Note: the PDK is modified. The flow below ran on IHP SG13G2 with a modified .lib file, in which the cells' delays, pin capacitances and power were randomly rescaled. The results are therefore not those of the original IHP SG13G2. The other PDK files (.lef, .gds, wire RC) are unchanged.

$ cat src/rtl/exec_ctrl_pkg.sv
// exec_ctrl_pkg: the run-control state encoding and default timing constants
// shared by the run-control sequencer and its timeout counter.
package exec_ctrl_pkg;

    localparam logic [2:0] ST_HALTED = 3'd0;
    localparam logic [2:0] ST_RUN    = 3'd1;
    localparam logic [2:0] ST_STEP   = 3'd2;
    localparam logic [2:0] ST_DRAIN  = 3'd3;
    localparam logic [2:0] ST_FAULT  = 3'd4;

    typedef enum logic [2:0] {
        S_HALTED = ST_HALTED,
        S_RUN    = ST_RUN,
        S_STEP   = ST_STEP,
        S_DRAIN  = ST_DRAIN,
        S_FAULT  = ST_FAULT
    } state_e;

    // Cycles an issued instruction may wait for op_done before a fault is raised.
    localparam int TMO_CYC_DEF = 64;

endpackage

$ cat src/rtl/exec_tmo_cnt.sv
// exec_tmo_cnt: counts consecutive cycles with an instruction outstanding and
// pulses expire on the TMO_CYC-th such cycle, so the owner enters FAULT at the
// following edge with exactly TMO_CYC cycles of waiting behind it.
module exec_tmo_cnt
    import exec_ctrl_pkg::*;
#(
    parameter int TMO_CYC = TMO_CYC_DEF
) (
    input  logic clk,
    input  logic reset,
    input  logic outstanding,
    output logic expire
);

    localparam int CW = $clog2(TMO_CYC + 1);
    localparam logic [CW-1:0] TC = CW'(TMO_CYC - 1);

    logic [CW-1:0] r_cnt;

    // Count while outstanding, clear as soon as nothing is pending; saturate at terminal count.
    always_ff @(posedge clk or posedge reset) begin
        if (reset) begin
            r_cnt <= '0;
        end else if (!outstanding) begin
            r_cnt <= '0;
        end else if (r_cnt != TC) begin
            r_cnt <= r_cnt + 1'b1;
        end
    end

    assign expire = outstanding && (r_cnt == TC);

endmodule

$ cat src/rtl/exec_ctrl.sv
// exec_ctrl: run-control sequencer for the single-issue core. Gates the
// decoder's fetch requests, arbitrates the instruction-memory write port with
// the loader, counts retired operations and traps missing completions.
//
//   state  | meaning
//   HALTED | core stopped, loader owns the imem write port
//   RUN    | continuous issue, one instruction outstanding at a time
//   STEP   | issue exactly one instruction, then back to HALTED
//   DRAIN  | halt requested, waiting for the outstanding op_done
//   FAULT  | op_done timed out; only clr_fault leaves
module exec_ctrl
    import exec_ctrl_pkg::*;
#(
    parameter int ADDR_W  = 6,
    parameter int DATA_W  = 32,
    parameter int TMO_CYC = TMO_CYC_DEF,
    parameter int CNT_W   = 16
) (
    input  logic              clk,
    input  logic              reset,
    input  logic              run_req,
    input  logic              step_req,
    input  logic              halt_req,
    input  logic              clr_fault,
    input  logic              store_en,
    input  logic [ADDR_W-1:0] store_address,
    input  logic [DATA_W-1:0] store_data,
    output logic              store_ready,
    input  logic              dec_next_instr,
    input  logic              op_done,
    output logic              imem_next_instr,
    output logic              imem_wr_en,
    output logic [ADDR_W-1:0] imem_wr_addr,
    output logic [DATA_W-1:0] imem_wr_data,
    output logic [2:0]        core_state,
    output logic [CNT_W-1:0]  retired_cnt,
    output logic              timeout_fault
);

    state_e            r_state;
    logic              r_out;
    logic              r_step_issued;
    logic              r_wr_en;
    logic [ADDR_W-1:0] r_wr_addr;
    logic [DATA_W-1:0] r_wr_data;
    logic [CNT_W-1:0]  r_cnt;
    logic              r_fault;

    logic w_issue_ok;
    logic w_fetch;
    logic w_expire;
    logic w_retire;
    logic w_out_next;

    exec_tmo_cnt #(
        .TMO_CYC (TMO_CYC)
    ) u_tmo (
        .clk         (clk),
        .reset       (reset),
        .outstanding (r_out),
        .expire      (w_expire)
    );

    // Fetch gate: only one instruction in flight, and a step issues at most once.
    always_comb begin
        w_issue_ok = 1'b0;
        if (r_state == S_RUN && !r_out) begin
            w_issue_ok = 1'b1;
        end else if (r_state == S_STEP && !r_out && !r_step_issued) begin
            w_issue_ok = 1'b1;
        end
    end

    assign w_fetch  = dec_next_instr & w_issue_ok;
    // A completion racing the timeout loses: the fault is already being taken.
    assign w_retire = op_done & r_out & ~w_expire;

    // Next outstanding flag: a new fetch can only happen while nothing is pending,
    // so a same-cycle op_done is stray and the new fetch keeps the flag set.
    always_comb begin
        w_out_next = r_out;
        if (w_expire) begin
            w_out_next = 1'b0;
        end else if (w_fetch) begin
            w_out_next = 1'b1;
        end else if (op_done) begin
            w_out_next = 1'b0;
        end
    end

    // Run-control FSM with its registered outputs, loader path and retire counter.
    always_ff @(posedge clk or posedge reset) begin
        if (reset) begin
            r_state       <= S_HALTED;
            r_out         <= 1'b0;
            r_step_issued <= 1'b0;
            r_wr_en       <= 1'b0;
            r_wr_addr     <= '0;
            r_wr_data     <= '0;
            r_cnt         <= '0;
            r_fault       <= 1'b0;
        end else begin
            r_wr_en <= 1'b0;
            r_out   <= w_out_next;
            if (w_retire) begin
                r_cnt <= r_cnt + 1'b1;
            end

            case (r_state)
                S_HALTED: begin
                    r_step_issued <= 1'b0;
                    // The loader write is taken even on the cycle we leave HALTED.
                    r_wr_en <= store_en;
                    if (store_en) begin
                        r_wr_addr <= store_address;
                        r_wr_data <= store_data;
                    end
                    if (halt_req) begin
                        r_state <= S_HALTED;
                    end else if (step_req) begin
                        r_state <= S_STEP;
                    end else if (run_req) begin
                        r_state <= S_RUN;
                    end
                end

                S_RUN: begin
                    if (w_expire) begin
                        r_state <= S_FAULT;
                        r_fault <= 1'b1;
                    end else if (halt_req) begin
                        r_state <= w_out_next ? S_DRAIN : S_HALTED;
                    end
                end

                S_STEP: begin
                    if (w_fetch) begin
                        r_step_issued <= 1'b1;
                    end
                    if (w_expire) begin
                        r_state <= S_FAULT;
                        r_fault <= 1'b1;
                    end else if (halt_req) begin
                        // Before issue nothing is pending; after issue wait in DRAIN.
                        r_state <= w_out_next ? S_DRAIN : S_HALTED;
                    end else if (r_step_issued && w_retire) begin
                        r_state <= S_HALTED;
                    end
                end

                S_DRAIN: begin
                    if (w_expire) begin
                        r_state <= S_FAULT;
                        r_fault <= 1'b1;
                    end else if (!w_out_next) begin
                        r_state <= S_HALTED;
                    end
                end

                S_FAULT: begin
                    if (clr_fault) begin
                        r_state <= S_HALTED;
                        r_fault <= 1'b0;
                    end
                end

                default: begin
                    r_state <= S_HALTED;
                    r_fault <= 1'b0;
                end
            endcase
        end
    end

    assign store_ready     = (r_state == S_HALTED);
    assign imem_next_instr = w_fetch;
    assign imem_wr_en      = r_wr_en;
    assign imem_wr_addr    = r_wr_addr;
    assign imem_wr_data    = r_wr_data;
    assign core_state      = r_state;
    assign retired_cnt     = r_cnt;
    assign timeout_fault   = r_fault;

endmodule
$ cat config.mk
export PLATFORM = ihp-sg13g2
export DESIGN_NAME = exec_ctrl
export DESIGN_NICKNAME = d
export VERILOG_FILES = /design/src/rtl/exec_ctrl_pkg.sv /design/src/rtl/exec_tmo_cnt.sv /design/src/rtl/exec_ctrl.sv
export SDC_FILE = /design/constraint.sdc
export NUM_CORES = 1
export LEC_CHECK = 0
export BUFFER_PORTS_ARGS = -buffer_cell sg13g2_buf_2
export CAP_MARGIN = 30
export CORE_UTILIZATION = 50
export DETAILED_ROUTE_END_ITERATION = 10
export LIB_FILES = /design/modified/sg13g2_stdcell_typ_1p20V_25C.lib
export PLACE_DENSITY_LB_ADDON = 0.3
export SETUP_SLACK_MARGIN = 0.15
export SLEW_MARGIN = 20
export SYNTH_ARGS = -nofsm -noshare
export SYNTH_HDL_FRONTEND = slang
export SYNTH_SLANG_ARGS = --single-unit
$ cat constraint.sdc
create_clock -name clk -period 1.7 [get_ports clk]
set_clock_uncertainty 0.15 [all_clocks]
set_input_delay 0.17 -clock clk [delete_from_list [all_inputs] [get_ports clk]]
set_output_delay 0.17 -clock clk [all_outputs]
set_load 0.02 [all_outputs]
$ cat ihp-sg13g2_excerpts/config.mk
# From ihp-sg13g2/config.mk (excerpt)
# The design's config.mk overrides what is set with ?=.
export DONT_USE_CELLS += \
sg13g2_lgcp_1 \
sg13g2_sighold \
sg13g2_slgcp_1 \
sg13g2_dfrbp_2
export CORE_MARGIN ?= 17.5
export PLACE_DENSITY ?= 0.65
export MIN_ROUTING_LAYER    ?= Metal2
export MAX_ROUTING_LAYER    ?= Metal5
$ cat ihp-sg13g2_excerpts/tech.lef
# From ihp-sg13g2/lef/sg13g2_tech.lef (excerpt)
LAYER Metal1
  TYPE ROUTING ;
  DIRECTION HORIZONTAL ;
  PITCH 0.42 ;
  WIDTH 0.16 ;
END Metal1
LAYER Metal2
  TYPE ROUTING ;
  DIRECTION VERTICAL ;
  PITCH 0.48 ;
  WIDTH 0.20 ;
END Metal2
LAYER Metal3
  TYPE ROUTING ;
  DIRECTION HORIZONTAL ;
  PITCH 0.42 ;
  WIDTH 0.20 ;
END Metal3
LAYER Metal4
  TYPE ROUTING ;
  DIRECTION VERTICAL ;
  PITCH 0.48 ;
  WIDTH 0.20 ;
END Metal4
LAYER Metal5
  TYPE ROUTING ;
  DIRECTION HORIZONTAL ;
  PITCH 0.42 ;
  WIDTH 0.20 ;
END Metal5
# From ihp-sg13g2/lef/sg13g2_stdcell.lef (excerpt)
SITE CoreSite
  CLASS CORE ;
  SIZE 0.48 BY 3.78 ;
END CoreSite
$ cat ihp-sg13g2_excerpts/setRC.tcl
# From ihp-sg13g2/setRC.tcl (excerpt)
# kohm/um and pF/um, for estimates until the routed wires are extracted.
set_layer_rc -layer Metal2 -resistance 2.53519E-03 -capacitance 1.69121E-04
set_layer_rc -layer Metal3 -resistance 1.54329E-03 -capacitance 1.82832E-04
set_layer_rc -layer Metal4 -resistance 6.31424E-04 -capacitance 1.66454E-04
set_layer_rc -layer Metal5 -resistance 6.84051E-04 -capacitance 8.57431E-05
set_wire_rc -signal -resistance 2.07259E-03 -capacitance 1.73072E-04
set_wire_rc -clock -resistance 2.48603E-03 -capacitance 1.44812E-04
$ cat ihp-sg13g2_excerpts/modified/cells.lib
/* modified .lib (not the original values) */
/* An excerpt, not the whole library; the values are the modified ones that the flow read. It holds,
   for a selection of cell families, the type with the most total area after synthesis of the first
   run. It also covers part of the worst setup path after synthesis of the first run. Delay tables
   are given for some arcs of that path, cut to the rows and columns near its slews and loads.
   Further tables are examples, with their first few index points only. Other cells, attributes and
   tables are omitted. */
/* /design/modified/sg13g2_stdcell_typ_1p20V_25C.lib (modified) */
library (sg13g2_stdcell_typ_1p20V_25C) {
  delay_model : table_lookup;
  capacitive_load_unit (1,pf);
  leakage_power_unit : "1pW";
  time_unit : "1ns";
  voltage_unit : "1V";
  nom_voltage : 1.2;
  power_lut_template (POWER_7x7ds1) {
    variable_1 : input_transition_time;
    variable_2 : total_output_net_capacitance;
  }
  lu_table_template (TIMING_DELAY_7x7ds1) {
    variable_1 : input_net_transition;
    variable_2 : total_output_net_capacitance;
  }
  power_lut_template (passive_POWER_7x1ds1) {
    variable_1 : input_transition_time;
  }
  cell (sg13g2_a21oi_1) {
    area : 9.072;
    cell_leakage_power : 95.0159;
    pin (Y) {
      direction : "output";
      function : "!((A1*A2)+B1)";
      timing () {
        related_pin : "A1";
        timing_sense : negative_unate;
        timing_type : combinational;
        cell_fall (TIMING_DELAY_7x7ds1) {
          index_1 ("0.174, 0.3294, 0.6408");
          index_2 ("0.001, 0.0234, 0.039");
          values ( \
            "0.0990276, 0.243089, 0.320835", \
            "0.127823, 0.309797, 0.400353", \
            "0.168015, 0.409327, 0.523612" \
          );
        }
      }
    }
    pin (A1) {
      direction : "input";
      capacitance : 0.00229058;
      rise_capacitance : 0.0022693;
      fall_capacitance : 0.00231186;
    }
    pin (A2) {
      direction : "input";
      capacitance : 0.00231761;
      rise_capacitance : 0.00235282;
      fall_capacitance : 0.0022824;
    }
    pin (B1) {
      direction : "input";
      capacitance : 0.0021875;
      rise_capacitance : 0.00224109;
      fall_capacitance : 0.00213392;
    }
  }
  cell (sg13g2_and3_1) {
    area : 12.7008;
    cell_leakage_power : 153.995;
    pin (X) {
      direction : "output";
      function : "(A*B*C)";
      timing () {
        related_pin : "A";
        timing_sense : positive_unate;
        timing_type : combinational;
        cell_rise (TIMING_DELAY_7x7ds1) {
          index_1 ("0.0186, 0.0966, 0.174");
          index_2 ("0.001, 0.0234, 0.039");
          values ( \
            "0.10788, 0.19861, 0.251365", \
            "0.14604, 0.237382, 0.290483", \
            "0.173819, 0.267002, 0.32013" \
          );
        }
      }
    }
    pin (A) {
      direction : "input";
      capacitance : 0.00190179;
      rise_capacitance : 0.00189645;
      fall_capacitance : 0.00190712;
    }
    pin (B) {
      direction : "input";
      capacitance : 0.00188581;
      rise_capacitance : 0.0019174;
      fall_capacitance : 0.00185422;
    }
    pin (C) {
      direction : "input";
      capacitance : 0.00189186;
      rise_capacitance : 0.00193246;
      fall_capacitance : 0.00185126;
    }
  }
  cell (sg13g2_buf_8) {
    area : 23.5872;
    cell_leakage_power : 838.155;
    pin (X) {
      direction : "output";
      function : "A";
      timing () {
        related_pin : "A";
        timing_sense : positive_unate;
        timing_type : combinational;
        cell_rise (TIMING_DELAY_7x7ds1) {
          index_1 ("0.0186, 0.0966");
          index_2 ("0.001, 0.1872");
          values ( \
            "0.0525182, 0.120988", \
            "0.0880578, 0.157633" \
          );
        }
      }
    }
    pin (A) {
      direction : "input";
      capacitance : 0.0060817;
      rise_capacitance : 0.00618328;
      fall_capacitance : 0.00598013;
    }
  }
  cell (sg13g2_dfrbpq_1) {
    area : 48.9888;
    cell_leakage_power : 423.728;
    pin (Q) {
      direction : "output";
      function : "IQ";
      timing () {
        related_pin : "CLK";
        timing_sense : non_unate;
        timing_type : rising_edge;
        cell_rise (TIMING_DELAY_7x7ds1) {
          index_1 ("0.0186, 0.0966, 0.174");
          index_2 ("0.0234, 0.039");
          values ( \
            "0.188323, 0.225141", \
            "0.220747, 0.257664", \
            "0.242462, 0.27937" \
          );
        }
      }
    }
    pin (CLK) {
      direction : "input";
      capacitance : 0.00254811;
      rise_capacitance : 0.0027318;
      fall_capacitance : 0.00233379;
      internal_power () {
        rise_power (passive_POWER_7x1ds1) {
          index_1 ("0.0186, 0.0966");
          values ( \
            "0.00950025, 0.00916803" \
          );
        }
      }
    }
    pin (D) {
      direction : "input";
      capacitance : 0.00130605;
      rise_capacitance : 0.00129677;
      fall_capacitance : 0.00131534;
    }
    pin (RESET_B) {
      direction : "input";
      capacitance : 0.00467973;
      rise_capacitance : 0.00468886;
      fall_capacitance : 0.00467211;
    }
    ff (IQ,IQN) {
      clear : "RESET_B'";
      clocked_on : "CLK";
      next_state : "D";
    }
  }
  cell (sg13g2_inv_1) {
    area : 5.4432;
    cell_leakage_power : 49.7725;
    pin (Y) {
      direction : "output";
      function : "!(A)";
      timing () {
        related_pin : "A";
        timing_sense : negative_unate;
        timing_type : combinational;
        cell_rise (TIMING_DELAY_7x7ds1) {
          index_1 ("0.0186, 0.0966");
          index_2 ("0.001, 0.0234");
          values ( \
            "0.0150122, 0.0619747", \
            "0.0290784, 0.0929867" \
          );
        }
      }
    }
    pin (A) {
      direction : "input";
      capacitance : 0.00203589;
      rise_capacitance : 0.00207263;
      fall_capacitance : 0.00199915;
    }
  }
  cell (sg13g2_mux2_1) {
    area : 18.144;
    cell_leakage_power : 246.339;
    pin (X) {
      direction : "output";
      function : "(!S*A0)+(S*A1)";
      timing () {
        related_pin : "A0";
        timing_sense : positive_unate;
        timing_type : combinational;
        cell_rise (TIMING_DELAY_7x7ds1) {
          index_1 ("0.0186, 0.0966");
          index_2 ("0.001, 0.0234");
          values ( \
            "0.0583219, 0.110455", \
            "0.0845385, 0.136917" \
          );
        }
      }
      internal_power () {
        related_pin : "S";
        rise_power (POWER_7x7ds1) {
          index_1 ("0.0186, 0.0966");
          index_2 ("0.001, 0.0234");
          values ( \
            "0.0119813, 0.0124837", \
            "0.0118608, 0.0123377" \
          );
        }
      }
    }
    pin (A0) {
      direction : "input";
      capacitance : 0.00233566;
      rise_capacitance : 0.00237133;
      fall_capacitance : 0.00229999;
    }
    pin (A1) {
      direction : "input";
      capacitance : 0.00242307;
      rise_capacitance : 0.0024586;
      fall_capacitance : 0.00238755;
    }
    pin (S) {
      direction : "input";
      capacitance : 0.00424226;
      rise_capacitance : 0.00428114;
      fall_capacitance : 0.00420339;
    }
  }
  cell (sg13g2_nand2_1) {
    area : 7.2576;
    cell_leakage_power : 52.8096;
    pin (Y) {
      direction : "output";
      function : "!(A*B)";
      timing () {
        related_pin : "A";
        timing_sense : negative_unate;
        timing_type : combinational;
        cell_rise (TIMING_DELAY_7x7ds1) {
          index_1 ("0.0186, 0.0966");
          index_2 ("0.001, 0.0234");
          values ( \
            "0.01772, 0.067751", \
            "0.0340904, 0.10102" \
          );
        }
      }
    }
    pin (A) {
      direction : "input";
      capacitance : 0.00239532;
      rise_capacitance : 0.00242994;
      fall_capacitance : 0.0023607;
    }
    pin (B) {
      direction : "input";
      capacitance : 0.00247184;
      rise_capacitance : 0.0025697;
      fall_capacitance : 0.00237397;
    }
  }
  cell (sg13g2_nor2_1) {
    area : 7.2576;
    cell_leakage_power : 66.3388;
    pin (Y) {
      direction : "output";
      function : "!(A+B)";
      timing () {
        related_pin : "A";
        timing_sense : negative_unate;
        timing_type : combinational;
        cell_rise (TIMING_DELAY_7x7ds1) {
          index_1 ("0.0186, 0.0966");
          index_2 ("0.0234, 0.039, 0.0648");
          values ( \
            "0.193667, 0.29422, 0.460184", \
            "0.228525, 0.329416, 0.496052" \
          );
        }
      }
      timing () {
        related_pin : "B";
        timing_sense : negative_unate;
        timing_type : combinational;
        cell_rise (TIMING_DELAY_7x7ds1) {
          index_1 ("0.0186, 0.0966");
          index_2 ("0.001, 0.0234, 0.039");
          values ( \
            "0.0396969, 0.18803, 0.288934", \
            "0.0653165, 0.227571, 0.328587" \
          );
        }
      }
    }
    pin (A) {
      direction : "input";
      capacitance : 0.00197644;
      rise_capacitance : 0.00195792;
      fall_capacitance : 0.00199497;
    }
    pin (B) {
      direction : "input";
      capacitance : 0.00189739;
      rise_capacitance : 0.0019453;
      fall_capacitance : 0.00184947;
    }
  }
  cell (sg13g2_nor2b_1) {
    area : 9.072;
    pin (Y) {
      direction : "output";
      function : "!(A+!B_N)";
      timing () {
        related_pin : "B_N";
        timing_sense : positive_unate;
        timing_type : combinational;
        cell_rise (TIMING_DELAY_7x7ds1) {
          index_1 ("0.0966, 0.174, 0.3294");
          index_2 ("0.001, 0.0234");
          values ( \
            "0.11808, 0.265423", \
            "0.142228, 0.289773", \
            "0.176579, 0.325016" \
          );
        }
      }
    }
    pin (A) {
      direction : "input";
      capacitance : 0.00190026;
      rise_capacitance : 0.0019483;
      fall_capacitance : 0.00185223;
    }
    pin (B_N) {
      direction : "input";
      capacitance : 0.00147285;
      rise_capacitance : 0.00149248;
      fall_capacitance : 0.00145323;
    }
  }
  cell (sg13g2_o21ai_1) {
    area : 9.072;
    cell_leakage_power : 159.566;
    pin (Y) {
      direction : "output";
      function : "!((A1+A2)*B1)";
      timing () {
        related_pin : "A1";
        timing_sense : negative_unate;
        timing_type : combinational;
        cell_rise (TIMING_DELAY_7x7ds1) {
          index_1 ("0.0186, 0.0966");
          index_2 ("0.001, 0.0234, 0.039");
          values ( \
            "0.0521364, 0.174429, 0.258168", \
            "0.0743717, 0.199705, 0.283664" \
          );
        }
      }
    }
    pin (A1) {
      direction : "input";
      capacitance : 0.00333783;
      rise_capacitance : 0.00342954;
      fall_capacitance : 0.00324613;
    }
    pin (A2) {
      direction : "input";
      capacitance : 0.00330719;
      rise_capacitance : 0.00349226;
      fall_capacitance : 0.00312212;
    }
    pin (B1) {
      direction : "input";
      capacitance : 0.00317753;
      rise_capacitance : 0.00326662;
      fall_capacitance : 0.00308844;
    }
  }
  cell (sg13g2_or2_1) {
    area : 9.072;
    cell_leakage_power : 113.746;
    pin (X) {
      direction : "output";
      function : "(A+B)";
      timing () {
        related_pin : "A";
        timing_sense : positive_unate;
        timing_type : combinational;
        cell_rise (TIMING_DELAY_7x7ds1) {
          index_1 ("0.0186, 0.0966, 0.174");
          index_2 ("0.001, 0.0234, 0.039");
          values ( \
            "0.065949, 0.143139, 0.193956", \
            "0.109431, 0.187233, 0.238111", \
            "0.137471, 0.216291, 0.267122" \
          );
        }
      }
    }
    pin (A) {
      direction : "input";
      capacitance : 0.00192563;
      rise_capacitance : 0.00191825;
      fall_capacitance : 0.00193299;
    }
    pin (B) {
      direction : "input";
      capacitance : 0.00179175;
      rise_capacitance : 0.00183219;
      fall_capacitance : 0.00175131;
    }
  }
  cell (sg13g2_xnor2_1) {
    area : 14.5152;
    cell_leakage_power : 159.709;
    pin (Y) {
      direction : "output";
      function : "!(A^B)";
      timing () {
        related_pin : "A";
        timing_sense : non_unate;
        timing_type : combinational;
        cell_rise (TIMING_DELAY_7x7ds1) {
          index_1 ("0.0186, 0.0966");
          index_2 ("0.001, 0.0234, 0.039");
          values ( \
            "0.0576599, 0.1976, 0.292928", \
            "0.0868541, 0.231698, 0.327412" \
          );
        }
      }
      internal_power () {
        related_pin : "B";
        rise_power (POWER_7x7ds1) {
          index_1 ("0.0186, 0.0966, 0.174");
          index_2 ("0.001, 0.0234");
          values ( \
            "0.00723874, 0.00720866", \
            "0.0069319, 0.00707536", \
            "0.00693698, 0.00708804" \
          );
        }
      }
    }
    pin (A) {
      direction : "input";
      capacitance : 0.004385;
      rise_capacitance : 0.00441088;
      fall_capacitance : 0.00435911;
    }
    pin (B) {
      direction : "input";
      capacitance : 0.00396888;
      rise_capacitance : 0.0039855;
      fall_capacitance : 0.00395227;
    }
  }
}
(results with the modified .lib)
==> After elaboration in Yosys (flattened, before gate mapping) <==
Index checks and enable logic that the tools add are counted.
{ "classes": {"add_sub_neg": 2, "n_eq_ne": 14, "n_mux": 26, "bitwise": 5, "reduce_logical": 14} }
{ "ops": {"columns": ["op", "count"], "rows": [
  ["$mux 3", 11],
  ["$add 16x1->16 const B", 1],
  ["$pmux 3 s5", 1],
  ["$mux 7", 2],
  ["$mux 1", 9],
  ["$add 7x1->7 const B", 1],
  ["$eq 7x6->1 const B", 1],
  ["$ne 7x6->1 const B", 1],
  ["$eq 3x2->1 const B", 2],
  ["$ne 3x3->1 const B", 2],
  ["$logic_and 1x1->1", 5],
  ["$reduce_and 5->1", 1],
  ["$ne 2x1->1 const B", 2],
  ["$ne 2x2->1 const B", 2],
  ["$ne 4x3->1 const B", 1],
  ["$ne 4x4->1 const B", 1],
  ["$reduce_and 2->1", 2],
  ["$and 1x1->1", 3],
  ["$eq 3x1->1 const B", 1],
  ["$eq 3x3->1 const B", 1],
  ["$logic_not 3->1", 1],
  ["$pmux 1 s3", 1],
  ["$reduce_and 3->1", 1],
  ["$reduce_or 3->1", 1],
  ["5 further kinds", 7]
]} }
{ "totals": {"reg_bits": 68, "input_bits": 47, "output_inout_bits": 61, "word_cells": 70} }

==> Depth between registers and ports, before layout <==
Gate-level depths: netlist of the first run.
{ "depth": {"word_depth": 12, "ltp_mapped": 6} }

==> By module <==
A second synthesis of the first run with hierarchy kept.
{ "hier_totals": {"hier_cells": 225, "hier_area_um2": 5225.4} }
{ "modules_own_cells": {"columns": ["module", "n_inst", "cells_each", "area_per_inst_um2"], "rows": [
  ["exec_ctrl", 1, 191, 4612.2],
  ["exec_tmo_cnt", 1, 34, 613.3]
]} }

==> Least setup slack after synthesis of the first run <==
OpenSTA, ideal clock, no wires.
{ "synth_timing": {"path_kind": "register to register", "startpoint": "reg r_state[1], in the netlist core_state[1]", "endpoint": "reg r_step_issued", "setup_time_ns": 0.106, "t_arrival_ns": 0.865, "t_required_ns": 1.444, "setup_slack_ns": 0.579, "stages_incl_launch_ff": 6, "n_path_buf": 0, "path_cell_list": "dfrbpq_1 nor2b_1 a21oi_1 nor2_1 a21oi_1 nor2_1"} }
{ "synth_via": {"elab_chain_len": 8, "elab_cells_between_ends": 13} }
{ "synth_rtl": {"columns": ["element", "line_no", "source"], "rows": [
  ["from (decl)", "exec_ctrl.sv:40", "state_e r_state;"],
  ["from (signal assigned)", "exec_ctrl.sv:132", "r_state <= w_out_next ? S_DRAIN : S_HALTED;"],
  ["from (signal assigned)", "exec_ctrl.sv:145", "r_state <= w_out_next ? S_DRAIN : S_HALTED;"],
  ["$eq 3x2->1", "exec_ctrl.sv:69", "end else if (r_state == S_STEP && !r_out && !r_step_issued) begin"],
  ["$logic_and 1x1->1 (2 in series)", "exec_ctrl.sv:69", null],
  ["$mux 1", "exec_ctrl.sv:69", null],
  ["$mux 1 *", "exec_ctrl.sv:67", "if (r_state == S_RUN && !r_out) begin"],
  ["$and 1x1->1 *", "exec_ctrl.sv:74", "assign w_fetch = dec_next_instr & w_issue_ok;"],
  ["named net imem_next_instr", "exec_ctrl.sv:31", "output logic imem_next_instr,"],
  ["$ne 2x2->1 (no source line) *", null, null],
  ["$reduce_and 2->1 (no source line) *", null, null],
  ["to (signal assigned)", "exec_ctrl.sv:96", "r_step_issued <= 1'b0;"],
  ["to (signal assigned)", "exec_ctrl.sv:111", "r_step_issued <= 1'b0;"],
  ["to (signal assigned)", "exec_ctrl.sv:138", "r_step_issued <= 1'b1;"],
  ["to (decl)", "exec_ctrl.sv:42", "logic r_step_issued;"]
]} }
The timed path passes the listed nets; every way through them passes the cells marked *.
A chain may end at the register's enable or synchronous reset.

==> Final worst setup path of the first run <==
{ "layout_timing": {"startpoint": "reg r_state[0], in the netlist core_state[0]", "endpoint": "reg r_wr_data[14], in the netlist imem_wr_data[14]"} }
{ "layout_via": {"elab_chain_len": 2} }
{ "layout_rtl": {"columns": ["element", "line_no", "source"], "rows": [
  ["$logic_not 3->1", "exec_ctrl.sv:109", "case (r_state)"],
  ["$reduce_and 2->1 (no source line)", null, null],
  ["to (signal assigned)", "exec_ctrl.sv:116", "r_wr_data <= store_data;"],
  ["to (decl)", "exec_ctrl.sv:45", "logic [DATA_W-1:0] r_wr_data;"]
]} }
No other way between the ends.

==> Use of the excerpt's cells after synthesis of the first run <==
{ "synth_cell_usage": {"columns": ["cell_type", "count", "total_area_um2"], "rows": [
  ["dfrbpq_1", 68, 3331.2],
  ["mux2_1", 39, 707.6],
  ["xnor2_1", 11, 159.7],
  ["nand2_1", 19, 137.9],
  ["nor2_1", 13, 94.3],
  ["a21oi_1", 10, 90.7],
  ["o21ai_1", 6, 54.4],
  ["inv_1", 8, 43.5],
  ["and3_1", 3, 38.1],
  ["or2_1", 4, 36.3],
  ["nor2b_1", 3, 27.2],
  ["buf_8", 1, 23.6],
  ["other types (16)", 42, 471.7],
  ["all cells", 227, 5216.3]
]} }

==> Slew, load and delay along the worst setup path after synthesis of the first run <==
OpenSTA, ideal clock, no wires.
{ "synth_path_start": {"path_kind": "register to register", "launch_clock_arrival_ns": 0.0000} }
{ "synth_arcs": {"columns": ["cell_type", "pins", "edge_in_out", "input_slew_ns", "load_pF", "arc_delay_ns"], "rows": [
  ["dfrbpq_1", "CLK->Q", "rise->rise", 0.0000, 0.0298, 0.1958],
  ["nor2b_1", "B_N->Y", "rise->rise", 0.1096, 0.0069, 0.1612],
  ["a21oi_1", "A2->Y", "rise->fall", 0.0970, 0.0020, 0.0880],
  ["nor2_1", "A->Y", "fall->rise", 0.0470, 0.0276, 0.2336],
  ["a21oi_1", "A1->Y", "rise->fall", 0.2704, 0.0018, 0.1232],
  ["nor2_1", "B->Y", "fall->rise", 0.0838, 0.0013, 0.0632]
]} }
{ "synth_path_end": {"t_arrival_ns": 0.8651, "t_required_ns": 1.4437, "setup_slack_ns": 0.5787} }

(results with the modified .lib)
==> qor.txt, run 1 <==
top cells by area, synth = dfrbpq_1 (64%), mux2_1 (14%), xnor2_1 (3.1%)
post-synth cell types = 28
setup tns final = 0 ns
slew margin rel. = 90.2%
layout cell share with drive strength beyond 1 = 34.4%
via/cell ratio = 5.42
core area = 10000 sq um
syn_area_per_cell = 23.0 sq um
ANT cells = 0
Slew Viols, Final = 0
crit start category = register
NumNets Final = 458
Yosys top cell area share = 63.9%
final WL = 11400 um
Die ar. = 18800 sq um
Filler cells = 399
antenna-violating nets left = 0
CTS root buf = buf_4
unrepaired setup endpoints after global routing = no
Vias = 2280
# Taps = 0
WL/cell = 27.0 um
required time of the critical path = 1.72 ns
CTS sink cnt = 68
first-pass GRT wire length = 17600 um
CTS tree = done
critical path class = reg -> reg
initial core utilization = 52.2%
hold path start = dec_next_instr
maximum clock insertion buffer count = 2
Port Buf Inserts = 107
clock network latency to the later pin of the worst-skew pair = 0.27 ns
worst hold stages = 5
initial antenna violation count = 0
status = finished with violations
max-cap viol count = 0
CTS Buf Count = 17
RePlAce Congestion = 0.539
Cells after Synth = 227
Final min period = 1.30 ns
CP arrival = 1.32 ns
vias in the first global route = 2404
Reg2Reg Setup Slack = 0.40 ns
CTS resizes = 0
drt pass-1 iters = 5
Initial DRC Count = 153
Die Span X = 137 um
HP Class = in -> reg
multi-input logic area = 1770 sq um
crit path max fanout = 8
Reg area = 3330 sq um
Max Clk Rate = 0.769 GHz
Congestion Overflow GR = 0
Leak = 231 nW
worst r2r src = core_state[0]
Worst-path clk slew = 0.03 ns
max-fanout violation count = 1
Design Power = 6.17 mW
CP Capture Type = register
R2R depth = 6
Pwr Density = 817 nW/um^2
GRT Util Overall = 8.47%
die height = 137 um
synth warn = 1
Final HPWL DP = 7900 um
maximum vdd ir drop = 8.91 mV
largest net degree at the start of global routing = 17
register area share after synthesis = 63.9%
Core Rows = 26
Fin. Hold Viols = 0
Min-Delay Endpoint = r_step_issued
Synth area leader = dfrbpq_1
Tcrit/Tclk final = 76.5%
Synth Register Bits = 68
htree depth = 4
Setup Viol. Count Final = 0
Area Growth Syn to Fin = 44.6%
syn_nets = 274
Hold WS = 0.0477 ns
slew of the pin with the lowest slew margin = 0.246 ns
IO Pins = 108
mapped cell area = 5220 sq um
worst r2r dst = imem_wr_data[14]
Post-route DRC = 0
failing checks = max-fanout violations
## synth_stat cells
library cell / n
nor2_2: 1
nand2b_2: 1
or3_2: 2
buf_4: 1
dfrbpq_1: 68
inv_1: 8
nand3_1: 9
nand2_1: 19
nand2_2: 1
xnor2_1: 11
nand4_1: 6
buf_1: 3
a22oi_1: 2
buf_2: 1
a21o_1: 1
a21oi_1: 10
mux2_1: 39
xor2_1: 6
buf_8: 1
nor4_2: 1
nor2b_1: 3
o21ai_1: 6
and2_1: 4
nor3_1: 2
or2_1: 4
nor3_2: 1
nor2_1: 13
and3_1: 3
## layout by cell type (no fill, tap or decap), drive strengths merged, types with 6 or more instances in the layout
| cell | netlist | routed |
|---|---|---|
| xor2 | 6 | 6 |
| mux2 | 39 | 39 |
| inv | 8 | 8 |
| nor2 | 14 | 14 |
| buf | 6 | 157 |
| xnor2 | 11 | 11 |
| dlygate4sd3 | 0 | 43 |
| dfrbpq | 68 | 68 |
| nand3 | 9 | 9 |
| o21ai | 6 | 6 |
| a21oi | 10 | 10 |
| nand2 | 20 | 20 |
| nand4 | 6 | 6 |
## per-layer routing
metal   up-vias  track usage (%)  wire, um
Metal2     1027             22.8      6540
Metal3       36             12.3      4660
Metal5        -                0         0
Metal4        0            0.220       149
Metal1     1217                -         -
## registers in the layout, summed over array words and instances (netlist names)
signal         cells
core_state         3
imem_wr_addr       6
imem_wr_data      32
imem_wr_en         1
r_out              1
r_step_issued      1
retired_cnt       16
timeout_fault      1
u_tmo.r_cnt        7
## critical path, cell delays in order, from the launching register on
cell,delay (ns)
dfrbpq_1,0.18
or2_1,0.17
nor2_2,0.08
nand2_1,0.17
buf_1,0.17
buf_1,0.15
mux2_1,0.12
## stage by stage
step | setup WS, ns | cells | area (sq um) | utilization, %
after global routing | 0.290 | 421 | 7540 | 75.4
after detailed placement | 0.388 | 349 | 6270 | 62.7
after global placement | 0.457 | 349 | 6270 | 62.7
after floorplan | 0.431 | 227 | 5220 | -
final | 0.399 | 421 | 7540 | 75.4
after CTS | 0.377 | 421 | 7540 | 75.4
## final cells by class
type | instances | share of cell area, %
Sequential cell | 68 | 44.2
Inverter | 8 | 0.577
Multi-Input combinational cell | 145 | 23.5
Timing Repair Buffer | 171 | 24.2
Clock buffer | 29 | 7.51
## what timing repair did
| action | 4_1_cts | 5_1_grt |
|---|---|---|
| hold buffers | 43 | 0 |
| hold endpoints to repair | 45 | 0 |
| endpoints found under the setup margin | 0 | 0 |
| setup buffers | 0 | 0 |
## power by group
part / switching [mW] / total, mW / internal, mW
logic: 0.721 / 1.70 / 0.981
registers: 0.206 / 2.72 / 2.52
clock network: 0.403 / 1.74 / 1.34
## worst max path at each step
| stage | start | cells past startpoint | to |
|---|---|---|---|
| global route | core_state[1] | 4 | imem_next_instr |
| detailed placement | core_state[0] | 6 | imem_wr_data[14] |
| finish | core_state[0] | 6 | imem_wr_data[14] |
| floorplan | reset | 1 | core_state[0] |
| CTS | core_state[1] | 4 | imem_next_instr |
| global placement | core_state[0] | 6 | imem_wr_data[11] |
## logic make-up after synthesis
group	synth area share, %
compound gates	3.44
xor+xnor	4.73
buf+inv	2.16
flops	63.9
mux	13.6
simple gates	12.2
Power figures use the tool's default switching activity.
==> inputs of run 2 (changes only) <==
- ABC_AREA: not set -> 1
- clock period: 1.7 -> 1.3 ns (I/O delays scaled with it)
(results with the modified .lib)
==> qor.txt, run 2 <==
most frequent cells in the layout = buf_2 (109), dfrbpq_1 (64), dlygate4sd3_1 (46), mux2_1 (38), buf_1 (34)
setup tns final = 0 ns
vias in the first global route = 2517
Initial DRC Count = 213
final std cells w/o fill = 458
required time of the critical path = 1.32 ns
Post-route DRC = 0
Leak = 223 nW
critical path class = reg -> reg
max-cap viol count = 0
CP arrival = 1.12 ns
top cells by count, synth = dfrbpq_1 (68), mux2_1 (38), inv_1 (30)
Die Span X = 137 um
die height = 137 um
CP Capture Type = register
slew of the pin with the lowest slew margin = 0.222 ns
Fin. Hold Viols = 0
crit path max fanout = 6
initial core utilization = 52.4%
GRT Util Overall = 9.29%
top cells by area, synth = dfrbpq_1 (64%), mux2_1 (13%), nand2_1 (3.7%)
Design Power = 8.15 mW
# Taps = 0
Port Buf Inserts = 107
area post-placement = 6300 sq um
Vias = 2439
crit start category = register
HP Class = reg -> reg
WL/cell = 27.5 um
synth warn = 1
NumNets Final = 495
CTS Buf Count = 17
Cells after Synth = 245
Slew Viols, Final = 0
drt pass-1 iters = 4
clock network latency to the later pin of the worst-skew pair = 0.27 ns
register area share after synthesis = 63.5%
Congestion Overflow GR = 0
Pwr Density = 1050 nW/um^2
first-pass GRT wire length = 19000 um
final WL = 12600 um
maximum vdd ir drop = 12.1 mV
antenna-violating nets left = 0
Final min period = 1.10 ns
unrepaired setup endpoints after global routing = yes
Area Growth Syn to Fin = 48.4%
syn_area_per_cell = 21.4 sq um
CTS root buf = buf_4
IO Pins = 108
post-route cell area = 7780 sq um
CTS tree = done
Synth Register Bits = 68
htree depth = 4
syn_nets = 292
Filler cells = 358
Reg2Reg Setup Slack = 0.20 ns
initial antenna violation count = 0
max-fanout violation count = 1
Worst-path clk slew = 0.03 ns
Synth area leader = dfrbpq_1
post-synth cell types = 21
Yosys top cell area share = 63.5%
maximum clock insertion buffer count = 2
max reg flops = 32
via/cell ratio = 5.33
Max Clk Rate = 0.911 GHz
ANT cells = 0
status = finished with violations
commonest non-fill, non-tap cell in the layout = buf_2
slew margin rel. = 91.1%
Most used DFF post-synth = dfrbpq_1
Setup Viol. Count Final = 0
Cell Count Post-Placement = 366
most frequent cell after synthesis = dfrbpq_1
Die ar. = 18900 sq um
RePlAce Congestion = 0.577
failing checks = max-fanout violations
core area = 10000 sq um
layout cell share with drive strength beyond 1 = 35.4%
mapped cell area = 5250 sq um
Tcrit/Tclk final = 84.4%
Final HPWL DP = 7930 um
largest net degree at the start of global routing = 17
Core Rows = 26
CTS sink cnt = 68
[run 2: changes by cell type after synthesis, sizes merged, moves of 4 or more]
cell    change
nand2b      +8
a21oi       -5
nand2      +10
nor2        -8
or2         -4
nand3      +10
and2        -4
inv        +24
[run 2: per-stage QoR]
| step | hold slack, ns | worst slack [ns] | util, % |
|---|---|---|---|
| floorplan | 0.0516 | 0.306 | - |
| global placement | 0.0637 | 0.230 | 63.0 |
| detailed placement | 0.0677 | 0.181 | 63.0 |
| CTS | 0.0749 | 0.158 | 76.3 |
| global route | 0.0860 | 0.109 | 77.8 |
| finish | 0.0740 | 0.202 | 77.8 |
[run 2: worst max-delay path: stages (launching register included)]
cell,delay [ns]
dfrbpq_2,0.16
inv_2,0.04
nand3_1,0.06
o21ai_1,0.09
nand3_1,0.09
buf_1,0.08
buf_1,0.05
buf_1,0.06
nand2_2,0.03
nand2b_1,0.04
nand2b_1,0.03
inv_2,0.03
nand2_2,0.03
nand2_1,0.04
nand2_1,0.02
[run 2: cell type report]
type                       count  area, sq um  share of cell area (%)
sequential                    68         3340                    42.9
timing repair buffer         190         2010                    25.8
multi-input combinational    139         1680                    21.6
clock buffer                  29          566                    7.27
inverter                      32          187                    2.40
[run 2: path summary, 6_finish.rpt]
kind / from / endpoint / cells after the start
worst max-delay path: core_state[2] / core_state[0] / 14
worst min-delay path: u_tmo.r_cnt[6] / u_tmo.r_cnt[6] / 2
worst max register to register: core_state[2] / core_state[0] / 14
worst min register to register: u_tmo.r_cnt[6] / u_tmo.r_cnt[6] / 2
max in group asynchronous: reset / imem_wr_data[20] / 5
min in group asynchronous: reset / imem_wr_data[10] / 3
[run 2: metal layers]
| metal | wire, um | GRT usage, % |
|---|---|---|
| Metal2 | 7260 | 26.1 |
| Metal3 | 4890 | 12.4 |
| Metal4 | 453 | 0.463 |
| Metal5 | 0 | 0 |
[run 2: logic make-up after synthesis]
family	count (synthesis)	share of synthesized area, %
AO/OA/AOI/OAI	13	2.32
XOR/XNOR	13	3.60
buffers and inverters	38	4.74
flip-flops	68	63.5
multiplexers	38	13.1
AND/OR/NAND/NOR	75	12.7
[run 2: report_power, final]
part	switching [mW]	internal (mW)
Sequential	0.292	3.27
Clock	0.537	1.75
Combinational	0.975	1.33
[run 2: what timing repair did]
item,CTS,global route
hold buffers,46,0
gates resized for setup,1,13
setup buffers,2,15
endpoints found under the setup margin,1,44
endpoints found under the hold margin,46,0
pin swaps,3,8
==> inputs of run 3 (changes only) <==
- ABC_AREA: 1 -> 0
- CORE_UTILIZATION: 50 -> 46
- clock period: 1.3 -> 0.95 ns (I/O delays scaled with it)
(results with the modified .lib)
==> qor.txt, run 3 (synthesized netlist as in run 1, its figures left out) <==
Cell Count Post-Placement = 392
CTS sink cnt = 68
ANT cells = 0
required time of the critical path = 0.94 ns
Core Rows = 27
clock network latency to the later pin of the worst-skew pair = 0.27 ns
Post-Route Utilization = 91.0%
unrepaired setup endpoints after global routing = yes
slew of the pin with the lowest slew margin = 0.226 ns
slew margin rel. = 91.0%
first-pass GRT wire length = 20800 um
Final min period = 1.32 ns
core area = 10800 sq um
maximum clock insertion buffer count = 2
wire length on Metal3 = 6410 um
CTS root buf = buf_4
Routed Metal2 length = 10800 um
crit start category = register
antenna-violating nets left = 0
max reg flops = 32
Design Power = 14.8 mW
Filler cells = 197
commonest non-fill, non-tap cell in the layout = buf_8
Final HPWL DP = 8310 um
WL/cell = 38.7 um
Die ar. = 20000 sq um
initial core utilization = 48.2%
final WL = 19700 um
Post-route DRC = 0
largest net degree at the start of global routing = 17
CTS Buf Count = 17
Initial DRC Count = 433
Leak = 235 nW
Hold WS = 0.0377 ns
Pwr Density = 1510 nW/um^2
CTS tree = done
max-fanout violation count = 1
cts-stage hold buffer count = 43
Die Span X = 141 um
die height = 141 um
drt pass-1 iters = 4
IO Pins = 108
Fin. Hold Viols = 0
# Taps = 0
RePlAce Congestion = 0.534
max-cap viol count = 0
Port Buf Inserts = 107
GRT Util Overall = 9.57%
status = finished with violations
CP Capture Type = register
via/cell ratio = 6.34
htree depth = 4
Reg2Reg Setup Slack = -0.37 ns
final std cells w/o fill = 510
Vias = 3233
Worst-path clk slew = 0.03 ns
CP arrival = 1.31 ns
critical path class = reg -> reg
vias in the first global route = 2907
Max Clk Rate = 0.758 GHz
pre-CTS setup slack = -0.0964 ns
initial antenna violation count = 0
Metal4 WL = 2450 um
crit path max fanout = 2
layout cell share with drive strength beyond 1 = 50.8%
HP Class = in -> reg
most frequent cells in the layout = buf_8 (86), buf_2 (75), buf_1 (60), dlygate4sd3_1 (42), mux2_1 (39)
Slew Viols, Final = 0
Area Growth Syn to Fin = 88.8%
Tcrit/Tclk final = 139%
NumNets Final = 545
Congestion Overflow GR = 0
maximum vdd ir drop = 14.7 mV
Final WS setup = -0.369 ns
failing checks = max-fanout violations, negative setup slack
Setup Viol. Count Final = 69
## run 3: power breakdown
group / internal (mW) / switching [mW] / total, mW
Combinational: 4.56 / 1.88 / 6.44
Clock: 2.43 / 0.839 / 3.27
Sequential: 4.59 / 0.536 / 5.13
## run 3: path summary, 6_finish.rpt
path                                 start              end  cells after the start
hold / removal                     op_done   retired_cnt[0]                      5
setup / recovery            u_tmo.r_cnt[0]    core_state[0]                      6
setup reg to reg            u_tmo.r_cnt[0]    core_state[0]                      6
hold reg to reg            retired_cnt[15]  retired_cnt[15]                      1
min in group asynchronous            reset    timeout_fault                      3
max in group asynchronous            reset   retired_cnt[3]                      5
## run 3: cell type report
type,count,area (sq um),area share [%]
clock buffers,31,581,5.90
inverters,8,50.8,0.516
multi-input cells,145,1880,19.1
flip-flops and latches,68,3400,34.5
repair buffers,258,3940,40.0
## run 3: metal layers
metal / part of all wire [%] / GRT usage (%)
Metal2: 55 / 27.2
Metal3: 32 / 12.6
Metal4: 12 / 0.256
Metal5: 0.16 / 0
## run 3: worst max-delay path, cell delays in order (launching register included)
cell      delay [ns]
dfrbpq_2        0.16
nand3_1         0.12
buf_1           0.12
or3_2           0.23
and2_1          0.12
o21ai_1         0.15
a21oi_1         0.14
## run 3: stage by stage
step	setup TNS (ns)	area (sq um)
2_1_floorplan	-2.64	5340
3_3_place_gp	-1.05	6680
3_5_place_dp	-1.55	6680
4_1_cts	-4.22	8930
5_1_grt	-16.00	9850
6_report	-14.15	9850
## run 3: what timing repair did
item,4_1_cts,5_1_grt
setup endpoints to repair,82,162
gates cloned,0,0
setup buffers,29,15
resized for setup,85,101
hold endpoints to repair,59,1
pin swaps,22,14
